--- src/rtl/axis_tpg_pkg.sv ---
// rtl/axis_tpg_pkg.sv - shared types and default widths for the test-pattern burst controller
package axis_tpg_pkg;

    localparam int TDATA_WIDTH_DEF = 24;
    localparam int LEN_WIDTH_DEF   = 16;
    localparam int CNT_WIDTH_DEF   = 16;

    typedef enum logic [1:0] {
        ST_IDLE = 2'd0,
        ST_RUN  = 2'd1,
        ST_GAP  = 2'd2,
        ST_DONE = 2'd3
    } tpg_state_e;

endpackage

--- src/rtl/axis_testpattern_burst_ctrl.sv ---
// rtl/axis_testpattern_burst_ctrl.sv - gates a pattern generator stream into counted bursts with idle gaps
module axis_testpattern_burst_ctrl
    import axis_tpg_pkg::*;
#(
    parameter int TDATA_WIDTH = TDATA_WIDTH_DEF,
    parameter int LEN_WIDTH   = LEN_WIDTH_DEF,
    parameter int CNT_WIDTH   = CNT_WIDTH_DEF
) (
    input  logic                   m_axis_aclk,
    input  logic                   m_axis_aresetn,
    input  logic                   start,
    input  logic                   abort,
    input  logic [LEN_WIDTH-1:0]   burst_len,
    input  logic [CNT_WIDTH-1:0]   burst_count,
    input  logic [LEN_WIDTH-1:0]   gap_cycles,
    output logic                   gen_enable,
    input  logic [TDATA_WIDTH-1:0] s_axis_tdata,
    input  logic                   s_axis_tvalid,
    output logic                   s_axis_tready,
    output logic [TDATA_WIDTH-1:0] m_axis_tdata,
    output logic                   m_axis_tvalid,
    input  logic                   m_axis_tready,
    output logic                   m_axis_tlast,
    output logic                   busy,
    output logic                   done,
    output logic                   aborted
);

    localparam logic [LEN_WIDTH-1:0] LEN_ONE = LEN_WIDTH'(1);
    localparam logic [CNT_WIDTH-1:0] CNT_ONE = CNT_WIDTH'(1);

    tpg_state_e state_q, state_d;

    logic [LEN_WIDTH-1:0] len_q, len_d;
    logic [LEN_WIDTH-1:0] gap_q, gap_d;
    logic [CNT_WIDTH-1:0] count_q, count_d;
    logic [LEN_WIDTH-1:0] beat_q, beat_d;
    logic [LEN_WIDTH-1:0] gap_cnt_q, gap_cnt_d;
    logic [CNT_WIDTH-1:0] burst_q, burst_d;

    logic run;
    logic in_gap;
    logic hs;
    logic last_beat;
    logic last_burst;
    logic start_ok;

    assign run        = (state_q == ST_RUN);
    assign in_gap     = (state_q == ST_GAP);
    assign hs         = m_axis_tvalid & m_axis_tready;
    assign last_beat  = (beat_q == (len_q - LEN_ONE));
    // count_q == 0 selects free-running mode, so the burst index never ends the run
    assign last_burst = (count_q != '0) && (burst_q == (count_q - CNT_ONE));
    assign start_ok   = start && (burst_len != '0);

    always_ff @(posedge m_axis_aclk or negedge m_axis_aresetn) begin
        if (!m_axis_aresetn) begin
            state_q <= ST_IDLE;
        end else begin
            state_q <= state_d;
        end
    end

    always_comb begin
        state_d = state_q;
        case (state_q)
            ST_IDLE: begin
                if (start_ok) begin
                    state_d = ST_RUN;
                end
            end
            ST_RUN: begin
                if (abort) begin
                    state_d = ST_IDLE;
                end else if (hs && last_beat) begin
                    if (last_burst) begin
                        state_d = ST_DONE;
                    end else if (gap_q == '0) begin
                        state_d = ST_RUN;
                    end else begin
                        state_d = ST_GAP;
                    end
                end
            end
            ST_GAP: begin
                if (abort) begin
                    state_d = ST_IDLE;
                end else if (gap_cnt_q == LEN_ONE) begin
                    state_d = ST_RUN;
                end
            end
            ST_DONE: begin
                state_d = ST_IDLE;
            end
            default: begin
                state_d = ST_IDLE;
            end
        endcase
    end

    always_comb begin
        len_d     = len_q;
        gap_d     = gap_q;
        count_d   = count_q;
        beat_d    = beat_q;
        gap_cnt_d = gap_cnt_q;
        burst_d   = burst_q;
        if (state_q == ST_IDLE) begin
            if (start_ok) begin
                len_d     = burst_len;
                gap_d     = gap_cycles;
                count_d   = burst_count;
                beat_d    = '0;
                gap_cnt_d = '0;
                burst_d   = '0;
            end
        end else if (run) begin
            if (hs) begin
                if (last_beat) begin
                    beat_d    = '0;
                    burst_d   = burst_q + CNT_ONE;
                    gap_cnt_d = gap_q;
                end else begin
                    beat_d = beat_q + LEN_ONE;
                end
            end
        end else if (in_gap) begin
            gap_cnt_d = gap_cnt_q - LEN_ONE;
        end
    end

    always_ff @(posedge m_axis_aclk or negedge m_axis_aresetn) begin
        if (!m_axis_aresetn) begin
            len_q     <= '0;
            gap_q     <= '0;
            count_q   <= '0;
            beat_q    <= '0;
            gap_cnt_q <= '0;
            burst_q   <= '0;
        end else begin
            len_q     <= len_d;
            gap_q     <= gap_d;
            count_q   <= count_d;
            beat_q    <= beat_d;
            gap_cnt_q <= gap_cnt_d;
            burst_q   <= burst_d;
        end
    end

    // Everything below is combinational from state, so an async reset silences the stream at once
    always_comb begin
        m_axis_tdata  = s_axis_tdata;
        m_axis_tvalid = s_axis_tvalid & run;
        s_axis_tready = m_axis_tready & run;
        m_axis_tlast  = run & last_beat;
        gen_enable    = run;
        busy          = (state_q != ST_IDLE);
        done          = (state_q == ST_DONE);
        aborted       = abort & (run | in_gap);
    end

endmodule

--- config.mk ---
export PLATFORM = asap7
export DESIGN_NAME = axis_testpattern_burst_ctrl
export DESIGN_NICKNAME = d
export VERILOG_FILES = /design/src/rtl/axis_tpg_pkg.sv /design/src/rtl/axis_testpattern_burst_ctrl.sv
export SDC_FILE = /design/constraint.sdc
export NUM_CORES = 1
export LEC_CHECK = 0
export BUFFER_PORTS_ARGS = -buffer_cell BUFx3_ASAP7_75t_R
export CAP_MARGIN = 20
export CORE_MARGIN = 2.5
export CORE_UTILIZATION = 50
export CORNER = WC
export CTS_BUF_LIST = BUFx4_ASAP7_75t_R BUFx8_ASAP7_75t_R
export DETAILED_ROUTE_END_ITERATION = 16
export PLACE_DENSITY_LB_ADDON = 0.05
export SETUP_SLACK_MARGIN = 30.0
export SLEW_MARGIN = 20
export SYNTH_ARGS = -nofsm -noshare
export SYNTH_HDL_FRONTEND = slang
export SYNTH_SLANG_ARGS = --single-unit
--- constraint.sdc ---
# times in ps, capacitances in fF
create_clock -name m_axis_aclk -period 1370 [get_ports m_axis_aclk]
set_input_delay 68.5 -clock m_axis_aclk [delete_from_list [all_inputs] [get_ports m_axis_aclk]]
set_output_delay 68.5 -clock m_axis_aclk [all_outputs]
set_load 1 [all_outputs]
## Word-level counts from Yosys, hierarchy flattened

Index checks and enable logic that the tools add are counted.

| operators by class | value |
|---|---|
| $add $sub $neg | 5 |
| multiply operators | 0 |
| div/mod/pow operators | 0 |
| $lt $le $gt $ge | 0 |
| equality and inequality tests | 11 |
| shifts and indexed selects | 0 |
| multiplexer cells | 22 |
| bitwise operators | 6 |
| reduce and logical (&&, ||, !) cells | 17 |

Operators with widths:

| cell | count |
|---|---|
| 16-bit two-way mux | 14 |
| 16-bit by 1-bit subtractor with 16-bit output, second input constant | 3 |
| 16-bit by 1-bit adder with 16-bit output, second input constant | 2 |
| 16-bit equality test | 2 |
| 16-bit nonzero test | 2 |
| 16-bit by 1-bit equality test with 1-bit output, second input constant | 1 |
| 16-bit logical NOT | 1 |
| 2-bit two-way mux | 7 |
| 2-bit case mux with 4 select lines | 1 |
| 4-bit AND reduction | 2 |
| 2-bit nonzero test | 4 |
| 3-bit by 1-bit inequality test with 1-bit output, second input constant | 2 |
| 3-bit by 2-bit inequality test with 1-bit output, second input constant | 2 |
| 3-bit AND reduction | 2 |
| 1-bit bitwise AND | 5 |
| 2-bit equality test, second input constant | 2 |
| 1-bit logical AND | 3 |
| 3-bit nonzero test | 1 |
| 2-bit by 1-bit equality test with 1-bit output, second input constant | 1 |
| 2-bit logical NOT | 1 |
| 2-bit inequality test, second input constant | 1 |
| 2-bit AND reduction | 1 |
| 1-bit OR | 1 |

| word-level totals | value |
|---|---|
| flip-flop bits (word level) | 98 |
| latch bits | 0 |
| RAM bits | 0 |
| ROM bits | 0 |
| bits of input ports | 78 |
| output and inout port bits | 31 |
| memories | 0 |

## Logic depth before layout (Yosys ltp)

Gate-level depths: netlist (run 1).

| logic depth | value |
|---|---|
| depth in word-level cells | 7 |
| depth in mapped cells | 11 |

## Least setup slack after synthesis (run 1)

OpenSTA, ideal clock, no wires.

| timing | value |
|---|---|
| path type | reg2reg |
| from | register len_q[1] |
| to | register gap_cnt_q[11] |
| arrival | 595.6 ps |
| data required time | 1334.2 ps |
| path slack | 738.6 ps |
| cell stages (with the launch flop) | 11 |
| path buffers | 2 |
| period minus slack after synthesis | 631.4 ps |
| cells stage by stage | DFFASRHQNx1 AND5x2 AND5x1 XNOR2x2 OA211x2 AND5x2 AO21x1 BUFx3 NAND2x2 BUFx6f AO221x1 |

| between the ends | value |
|---|---|
| cells in the longest elaborated chain, start to end | 4 |

RTL lines:

| element | RTL line | source |
|---|---|---|
| start: declaration | axis_testpattern_burst_ctrl.sv:34 | `logic [LEN_WIDTH-1:0] len_q, len_d;` |
| start signal: assignment | axis_testpattern_burst_ctrl.sv:141 | `len_q <= len_d;` |
| 16-bit by 1-bit subtractor with 16-bit output | axis_testpattern_burst_ctrl.sv:51 | `assign last_beat = (beat_q == (len_q - LEN_ONE));` |
| 16-bit equality test | axis_testpattern_burst_ctrl.sv:51 |  |
| 3-bit by 1-bit inequality test with 1-bit output (no source line) | n/a |  |
| 4-bit AND reduction (no source line) | n/a |  |
| end signal: assignment | axis_testpattern_burst_ctrl.sv:145 | `gap_cnt_q <= gap_cnt_d;` |
| end: declaration | axis_testpattern_burst_ctrl.sv:38 | `logic [LEN_WIDTH-1:0] gap_cnt_q, gap_cnt_d;` |

Every way passes these cells.
A chain may end at the register's enable or synchronous reset.

## Worst setup path after layout (run 1)

| timing | value |
|---|---|
| from | register state_q[1] |
| to | register burst_q[15] |

| between the ends | value |
|---|---|
| cells in the longest elaborated chain, start to end | 5 |
| elaborated cells between the ends (all ways) | 10 |
| those cells by class | 2 x eq/ne; 1 x mux; 2 x bitwise; 5 x reduce/logical |

RTL lines:

| element | RTL line | source |
|---|---|---|
| start: declaration | axis_testpattern_burst_ctrl.sv:32 | `tpg_state_e state_q, state_d;` |
| start signal: assignment | axis_testpattern_burst_ctrl.sv:60 | `state_q <= state_d;` |
| 2-bit by 1-bit equality test with 1-bit output | axis_testpattern_burst_ctrl.sv:48 | `assign run = (state_q == ST_RUN);` |
| 1-bit bitwise AND | axis_testpattern_burst_ctrl.sv:153 | `m_axis_tvalid = s_axis_tvalid & run;` |
| 1-bit bitwise AND | axis_testpattern_burst_ctrl.sv:50 | `assign hs = m_axis_tvalid & m_axis_tready;` |
| 2-bit nonzero test (no source line) | n/a |  |
| 4-bit AND reduction (no source line) | n/a |  |
| end signal: assignment | axis_testpattern_burst_ctrl.sv:146 | `burst_q <= burst_d;` |
| end: declaration | axis_testpattern_burst_ctrl.sv:39 | `logic [CNT_WIDTH-1:0] burst_q, burst_d;` |

Several ways; a longest one is shown, not always the timed one.

==> out/qor.csv, run 1 <==
metric;value;unit
status;finished clean;
Synth Instances;662;
area growth from synthesis to layout;15.7;%
Die Footprint;344;um^2
routed vias/inst;7.17;
Layout Skew;6.77;ps
WL M3;918;um
synth unique cells;39;
pwr dens;1970;nW/um^2
post-route cell area;106;um^2
placed cell count;858;
mapped cell area;91.9;um^2
WL/cell;2.11;um
share of cells above drive strength 1;29.8;%
global route overflow;0;
Critical Path Source Type;flop;
Max-slew headroom;20.8;%
via count;6662;
Final Hold Viols;0;
DIE WIDTH;18.6;um
min Tclk post-route;800;ps
Worst Path Required;1444;ps
H-tree lvl count;3;
vias in the first global route;6102;
Routed Wire Length;1960;um
top-count cell post-synth;DFFASRHQNx1;
Synth area leaders;DFFASRHQNx1 40%, AO21x1 7.6%, NOR2x1 6.0%;
cts repair resizes;0;
Final period util;58.4;%
Total Power;209;uW
HP Class;input pin to flop;
Filler cells;953;
Synth top area share;40.4;%
P_leak;1020;nW
yosys warns;1;
M2 Routed Length;737;um
ANT cells;0;
Area after DPL;99.9;um^2
Setup Crit Path Kind;flop to flop;
asr flop ratio synth;100;%
count of final setup violators;0;
top routing layer used;M5;
Rows;49;
Worst-Skew Late Latency;98;ps
total CTS buffers;9;
Layout Cells excl Fill;929;
mean post-synth cell area;0.139;um^2
CORE AREA;179;um^2
Slew @ Worst Pin;253;ps
Top-Level Pins;109;
clk sinks;98;
Die Y;18.6;um
Placer Congestion;0.546;
hold slack final;17.6;ps
Reg clk slew, reported paths;45;ps
Slew Viols, Final;0;
biggest area consumer among synthesized cells;DFFASRHQNx1;
FMAX;1250;MHz
top post-synthesis cells by count;98 x DFFASRHQNx1, 80 x AO21x1, 63 x NOR2x1;
post-route ant nets;0;
TritonCTS clock tree;done;
largest net degree at the start of global routing;73;
Final Net Count;904;
flop and latch count out of synthesis;98;
Initial Utilization;51.4;%
first-pass GRT wire length;3090;um
Peak VDD IR;0.649;mV
Max FO, Critical Path;72;
Max-cap violations;0;
critical path arrival;874;ps
root buf cell;BUFx4;
post-synthesis sequential area ratio;40.4;%
setup_tns;0;ps
RSZ-0062 raised after global routing;no;
IO Port Bufs;60;
crit end category;flop;
1st-iter DRT viols;141;
WL M4;206;um
ys flop type;DFFASRHQNx1;
All-Layer GR Usage;6.76;%
drt pass-1 iters;5;
Remaining DRCs;0;
clk buf depth;2;
post-DP HPWL;1440;um
[worst max-delay path, stage by stage, from the launching register on]
cell	delay, ps
DFFASRHQNx1	88
BUFx2	100
AND2x2	71
OA211x2	122
BUFx5	131
OAI22x1	39
BUFx2	92
OR5x1	90
NAND2x1	20
[path summary, 6_finish.rpt]
kind                            slack [ps]  cells after the start      startpoint       endpoint
worst max-delay path                   570                      8      state_q[1]    burst_q[15]
worst min register to register          89                      1   gap_cnt_q[15]  gap_cnt_q[15]
worst min-delay path                    18                      3   gap_cycles[9]       gap_q[9]
worst max register to register         570                      8      state_q[1]    burst_q[15]
min in group asynchronous               19                      3  m_axis_aresetn      gap_q[11]
max in group asynchronous             1198                      5  m_axis_aresetn     count_q[4]
[what timing repair did]
item | CTS | global route
endpoints found under the hold margin | 49 | 14
endpoints found under the setup margin | 0 | 0
setup buffers | 0 | 0
hold buffers | 49 | 2
[placed cells by master, fill, tap and decap left out, types with 5 or more instances in the layout]
cell	count
XNOR2x2	28
OAI22x1	5
AOI21x1	7
OAI21x1	12
DFFASRHQNx1	98
AND3x1	44
BUFx2	54
AND2x2	19
AO32x1	6
NAND2x1	24
XOR2x2	19
AO21x1	80
OR2x2	9
BUFx3	59
AND5x1	11
OA21x2	17
TIEHIx1	98
AND4x1	25
INVx1	50
NOR2x1	63
OR4x1	13
OA211x2	10
BUFx4	10
AO221x1	6
OR3x1	22
[logic make-up after synthesis]
group | Yosys count | synth area share [%]
AOI/OAI and AO/OA | 159 | 18.4
xor gates and xnor gates | 47 | 8.21
buffers and inverters | 113 | 7.49
DFF | 98 | 40.4
other | 1 | 0.0476
and+or+nand+nor | 244 | 25.4
[metrics by stage]
step	worst slack, ps	util [%]
finish	570	59.5
detailed placement	557	55.9
global placement	572	55.9
floorplan	739	-
global route	531	59.5
CTS	555	58.9
[layer usage]
| metal | vias to the layer above | track usage, % |
|---|---|---|
| M1 | 2523 | - |
| M2 | 3681 | 15.0 |
| M3 | 355 | 13.0 |
| M4 | 103 | 2.46 |
| M5 | 0 | 2.60 |
| M6 | 0 | 0 |
| M7 | - | 0 |
[power breakdown]
group	switching [mW]	internal, mW
clock network	0.0234	0.0148
logic	0.0338	0.0485
registers	0.0201	0.0679
total	0.0773	0.131
[sequential cells by signal (all words and copies together) (netlist names)]
register,cells
len_q,16
gap_cnt_q,16
state_q,2
gap_q,16
burst_q,16
beat_q,16
count_q,16
[final cells by class]
class                      count  area, um^2  share of cell area, %
tap                           98        2.86                   2.69
clock buffer                  11        1.27                   1.19
timing repair buffer         119        10.2                   9.65
inverter                      50        2.19                   2.06
multi-input combinational    450        47.8                   45.0
tie                           98        4.29                   4.04
sequential                    98        37.1                   35.0
clock inverter                 5       0.452                  0.425
Power figures use the tool's default switching activity.
==> run 2, diff against run 1 <==
--- a/config.mk
+++ b/config.mk
@@ -5,6 +5,7 @@
 export SDC_FILE = /design/constraint.sdc
 export NUM_CORES = 1
 export LEC_CHECK = 0
+export ABC_AREA = 1
 export BUFFER_PORTS_ARGS = -buffer_cell BUFx3_ASAP7_75t_R
 export CAP_MARGIN = 20
 export CORE_MARGIN = 2.5
==> constraint.sdc (replaced) <==
# times in ps, capacitances in fF
create_clock -name m_axis_aclk -period 686 [get_ports m_axis_aclk]
set_input_delay 34.3 -clock m_axis_aclk [delete_from_list [all_inputs] [get_ports m_axis_aclk]]
set_output_delay 34.3 -clock m_axis_aclk [all_outputs]
set_load 1 [all_outputs]
==> run 2 against run 1 <==
Compared with the run above: power grew to 4.0 times the previous value; routed wire length increased by 24%; clock power increased by 110%; largest power group is now combinational cells; critical endpoint is now gap_cnt_q[8]; first-iteration DRC count decreased by 5.0%; sequential cell count unchanged; combinational power rose to 6.4 times the previous value; non-clock buffer count rose by 64; die area rose by 14%; critical path type unchanged; synthesized cell count increased by 25%; core utilization grew 0.56 points; clock-buffer cell count up 2; sequential power grew to 2.6 times the previous value.
==> out/qor.csv, run 2 <==
metric;value;unit
M2 Routed Length;853;um
most frequent cells in the layout;114 x BUFx2, 105 x INVx1, 98 x DFFASRHQNx1, 98 x TIEHIx1, 87 x NAND2x1;
hold slack final;4.80;ps
flop and latch count out of synthesis;98;
crit path cell chain;BUFx2 > AND2x2 > NAND2x2 > NOR2x1 > NAND2x2 > INVx1 > NAND3x1 > AOI21x1 > NAND3x1 > NOR2x1 > AOI21x1 > BUFx3 > OAI21x1 > NAND2x2;
top post-synthesis cells by count;106 x INVx1, 98 x DFFASRHQNx1, 89 x NAND2x1;
Final period util;92.0;%
via count;7780;
Worst Path Required;756;ps
Critical path origin;len_q[0];
Max-slew headroom;48.9;%
setup_tns;0;ps
Filler cells;1199;
asr flop ratio synth;100;%
Max FO, Critical Path;16;
global route hottest layer;M3;
commonest non-fill, non-tap cell in the layout;BUFx2;
mean post-synth cell area;0.133;um^2
clk buf depth;2;
Slew Viols, Final;0;
Setup Crit Path Kind;flop to flop;
yosys warns;1;
Top-Level Pins;109;
status;finished clean;
RSZ-0062 raised after global routing;no;
reg2reg end;gap_cnt_q[8];
count of final setup violators;0;
synth unique cells;36;
Routed Wire Length;2430;um
Final Net Count;1143;
Placer Congestion;0.566;
r2r setup slk;55;ps
Layout Skew;8.10;ps
1st-iter DRT viols;134;
Total Power;841;uW
DIE WIDTH;19.8;um
biggest area consumer among synthesized cells;DFFASRHQNx1;
Reg clk slew, reported paths;46;ps
Die Footprint;393;um^2
ANT cells;0;
total CTS buffers;9;
Max-cap violations;0;
post-DP HPWL;1860;um
WL/cell;2.06;um
IO Port Bufs;60;
CP max stage cell;DFFASRHQNx1;
P_leak;1240;nW
FMAX;1580;MHz
first-pass GRT wire length;3780;um
Synth area leaders;DFFASRHQNx1 34%, XOR2x2 7.7%, NAND2x1 7.1%;
root buf cell;BUFx4;
critical path arrival;701;ps
Remaining DRCs;0;
area growth from synthesis to layout;17.7;%
top-count cell post-synth;INVx1;
Setup crit end;gap_cnt_q[8];
clk sinks;98;
share of cells above drive strength 1;31.5;%
min Tclk post-route;631;ps
Rows;54;
WL M3;1280;um
R2R Path Start;len_q[0];
grt M3 use;16.5;%
crit end category;flop;
Final Hold Viols;0;
Worst-Skew Late Latency;98;ps
M2 usage;15.1;%
TritonCTS clock tree;done;
WL M4;181;um
r2r worst-path depth;14;
M4 GRT Util;1.83;%
largest net degree at the start of global routing;47;
drt pass-1 iters;3;
All-Layer GR Usage;7.48;%
pwr dens;6490;nW/um^2
most frequent cell on the critical path;NAND2x2;
Critical Path Source Type;flop;
Die Y;19.8;um
Peak VDD IR;2.23;mV
CORE AREA;216;um^2
H-tree lvl count;3;
largest incremental delay on the critical path;116;ps
HP Class;input pin to flop;
post-route ant nets;0;
mapped cell area;110;um^2
routed vias/inst;6.60;
Synth Instances;829;
Synth top area share;33.8;%
post-synthesis sequential area ratio;33.8;%
global route overflow;0;
Initial Utilization;51.0;%
vias in the first global route;7519;
Slew @ Worst Pin;163;ps
ys flop type;DFFASRHQNx1;
==> run 2: worst min-delay path by stage <==
stage,startpoint,endpoint,slack [ps],cells after the start
6_report,burst_count[8],count_q[8],5,4
5_1_grt,burst_len[2],len_q[2],0.02,4
4_1_cts,gap_cycles[7],gap_q[7],0.06,4
3_5_place_dp,s_axis_tdata[14],m_axis_tdata[14],69,0
3_3_place_gp,burst_count[14],count_q[14],69,2
2_1_floorplan,m_axis_aresetn,beat_q[0],6,0
==> run 2: cell type report <==
class                           instances  area, um^2  share of cell area [%]
Tie cell                               98        4.29                    3.31
Sequential cell                        98        37.1                    28.7
Timing Repair Buffer                  183        14.6                    11.3
Multi-Input combinational cell        567        63.7                    49.2
Clock inverter                          3       0.262                   0.203
Inverter                              108        4.78                    3.69
Clock buffer                           13        1.55                    1.19
Tap cell                              108        3.15                    2.43
==> run 2: logic make-up after synthesis <==
family | synth area share [%]
buf+inv | 8.39
xor+xnor | 10.2
compound gates | 18.3
simple gates | 29.3
flops | 33.8
other cells | 0.0397
==> run 2: metal layers <==
metal  vias to the layer above  part of all wire [%]
M1                        3035                     -
M5                           0                   4.6
M3                         329                    53
M7                           -                     0
M4                         100                   7.5
M2                        4316                    35
M6                           0                     0
==> run 2: timing repair <==
action | in CTS | in global routing
endpoints found under the hold margin | 102 | 8
setup buffers | 0 | 17
hold buffers | 80 | 8
endpoints found under the setup margin | 9 | 22
==> run 2: critical path, delay by kind of cell, from the launching register on <==
family | cells | cell delay (ps)
AOI/OAI and AO/OA | 3 | 85
buffers and inverters | 3 | 143
DFF | 1 | 116
and+or+nand+nor | 8 | 250
==> run 2: power breakdown <==
group	total (mW)	switching, mW	internal, mW
Clock	0.0797	0.0458	0.0339
Combinational	0.535	0.296	0.238
Sequential	0.226	0.0535	0.173
==> run 2: through the flow <==
step                instances  instance area [um^2]  setup slack [ps]  utilization, %
finish                   1178                   130              54.8            60.0
global route             1178                   130              32.3            60.0
CTS                      1153                   128              35.4            59.1
detailed placement       1057                   120              27.7            55.5
global placement         1057                   120              40.8            55.5
floorplan                 926                   114              75.4               -
==> run 3, diff against run 2 <==
--- a/config.mk
+++ b/config.mk
@@ -5,7 +5,6 @@
 export SDC_FILE = /design/constraint.sdc
 export NUM_CORES = 1
 export LEC_CHECK = 0
-export ABC_AREA = 1
 export BUFFER_PORTS_ARGS = -buffer_cell BUFx3_ASAP7_75t_R
 export CAP_MARGIN = 20
 export CORE_MARGIN = 2.5
==> run 3 against run 2 <==
Compared with the run above: critical path depth is 5 lower; hold slack improved by 5.2 ps; clock skew down 1.0 ps; largest power group unchanged; routed wire length down 15%; sequential cell count is the same; setup slack got worse by 14 ps; register-to-register slack worse by 14 ps; critical endpoint is now gap_cnt_q[6]; via count is 8.9% lower; non-clock buffer count grew 10; clock-buffer cell count is 1 lower; global-route usage down 0.42 points; sequential share of layout area rose by 4.6 points.
==> out/qor.csv, run 3 (synthesis results as in run 1) <==
metric;value;unit
WL M3;973;um
post-route ant nets;0;
pre-CTS setup slack;37.1;ps
Layout Skew;7.09;ps
post-DP HPWL;1510;um
vias in the first global route;6426;
most frequent cell on the critical path;AND5x2;
hold_sp;burst_count[10];
WL M4;209;um
Final Hold Viols;0;
combinational power share;43.2;%
M2 Routed Length;786;um
Placer Congestion;0.580;
Slew Viols, Final;0;
Sw Ratio;36.7;%
WHS Endpoint;count_q[10];
Max-cap violations;0;
Critical path origin;len_q[2];
reg2reg end;gap_cnt_q[6];
register share of total power;39.5;%
global route overflow;0;
Initial Utilization;51.4;%
Int Power;269;uW
CP max stage cell;DFFASRHQNx1;
P_leak;1100;nW
Top-Level Pins;109;
largest net degree at the start of global routing;89;
crit end category;flop;
clk sinks;98;
Seq. cell area;37.1;um^2
Max FO, Critical Path;9;
Final period util;94.1;%
multi-input logic area;47.8;um^2
Slew @ Worst Pin;223;ps
WL/cell;2.05;um
HP Class;input pin to flop;
drt pass-1 iters;4;
Top delay family on crit path;simple AND/OR/NAND/NOR gates;
largest incremental delay on the critical path;102;ps
count of final setup violators;0;
first-pass GRT wire length;3210;um
Final Net Count;978;
CORE AREA;179;um^2
Rows;49;
R2R Path Start;len_q[2];
TritonCTS clock tree;done;
Die Y;18.6;um
ANT cells;0;
Net Switching;156;uW
routed vias/inst;7.07;
root buf cell;BUFx4;
Worst Path Required;756;ps
setup_tns;0;ps
share of cells above drive strength 1;35.6;%
hold slack final;9.99;ps
Remaining DRCs;0;
most frequent cells in the layout;126 x BUFx2, 98 x DFFASRHQNx1, 98 x TIEHIx1;
Routed Wire Length;2050;um
1st-iter DRT viols;200;
Clk pwr share;17.2;%
r2r setup slk;40;ps
r2r worst-path depth;9;
Setup Crit Path Kind;flop to flop;
Reg clk slew, reported paths;44;ps
area growth from synthesis to layout;21.4;%
Hold Path Stages;4;
Bufs and invs on worst path;1;
RSZ-0062 raised after global routing;yes;
crit path cell chain;AND5x2 > AND5x1 > XNOR2x2 > OA211x2 > AND5x2 > AO21x1 > BUFx2 > NAND3x1 > AO222x2;
H-tree lvl count;3;
min Tclk post-route;646;ps
Peak VDD IR;1.11;mV
clk buf depth;2;
IO Port Bufs;60;
DIE WIDTH;18.6;um
Worst-Skew Late Latency;97;ps
final worst slack;40.5;ps
FMAX;1550;MHz
total CTS buffers;9;
Die Footprint;344;um^2
Filler cells;983;
All-Layer GR Usage;7.05;%
status;finished clean;
critical path arrival;716;ps
via count;7090;
Max-slew headroom;30.2;%
commonest non-fill, non-tap cell in the layout;BUFx2;
Critical Path Source Type;flop;
pwr dens;3820;nW/um^2
Total Power;426;uW
[run 3: cell count changes in the layout (fill, tap and decap cells not counted), moves of 11 or more]
cell     previous run  this run
BUFx2             114       126
OAI21x1            48        12
AOI21x1            19         7
NOR2x1             79        63
XNOR2x2            14        28
OAI22x1            26         5
NAND2x1            87        24
OR3x1               7        22
AO21x1             64        80
XOR2x2             53        19
INVx1             105        50
NAND3x1            15         4
AND4x1             13        25
NAND2x2            29         1
[run 3: area by class of cell]
| cell class | instances | share of cell area [%] |
|---|---|---|
| Timing Repair Buffer | 193 | 14.0 |
| Tap cell | 98 | 2.56 |
| Tie cell | 98 | 3.84 |
| Clock inverter | 4 | 0.288 |
| Multi-Input combinational cell | 450 | 42.9 |
| Clock buffer | 12 | 1.16 |
| Inverter | 50 | 1.96 |
| Sequential cell | 98 | 33.3 |
[run 3: power by group through the flow]
stage,Combinational [mW],Sequential [mW],Clock (mW)
6_report,0.184,0.169,0.0735
5_1_grt,0.193,0.171,0.0783
3_3_place_gp,0.171,0.171,0
4_1_cts,0.181,0.168,0.0747
2_1_floorplan,0.153,0.165,0
3_5_place_dp,0.173,0.171,0
[run 3: worst max-delay path by stage]
stage	slack [ps]	cells after the start	end
floorplan	55	10	gap_cnt_q[11]
global placement	47	9	gap_cnt_q[0]
detailed placement	37	9	gap_cnt_q[0]
CTS	34	9	gap_cnt_q[0]
global route	28	10	burst_q[9]
finish	40	9	gap_cnt_q[6]
[run 3: timing repair]
| item | in CTS | in global routing |
|---|---|---|
| setup buffers | 0 | 6 |
| hold buffers | 99 | 3 |
| endpoints found under the hold margin | 110 | 15 |
| gates resized for setup | 0 | 2 |
| setup endpoints to repair | 0 | 18 |
[run 3: worst register-to-register path, delay by kind of cell (launching register included)]
family                 cells  stage delay (ps)
AND/OR/NAND/NOR            4              244
AO/OA/AOI/OAI              3              163
flip-flops                 1              102
buffers and inverters      1               55
XOR/XNOR                   1               55
[run 3: per-stage QoR]
| stage | cell area, um^2 | util (%) | std cells |
|---|---|---|---|
| after floorplan | 96.1 | - | 759 |
| after global placement | 101 | 56.7 | 877 |
| after detailed placement | 101 | 56.7 | 877 |
| after CTS | 110 | 61.7 | 992 |
| after global routing | 112 | 62.4 | 1003 |
| final | 112 | 62.4 | 1003 |
[run 3: layer usage]
metal,up-vias,part of all wire (%),track usage [%]
M4,98,10,2.37
M2,3983,38,16.0
M5,0,4.0,2.35
M6,0,0,0
M7,-,0,0
M3,338,47,13.7
M1,2671,-,-
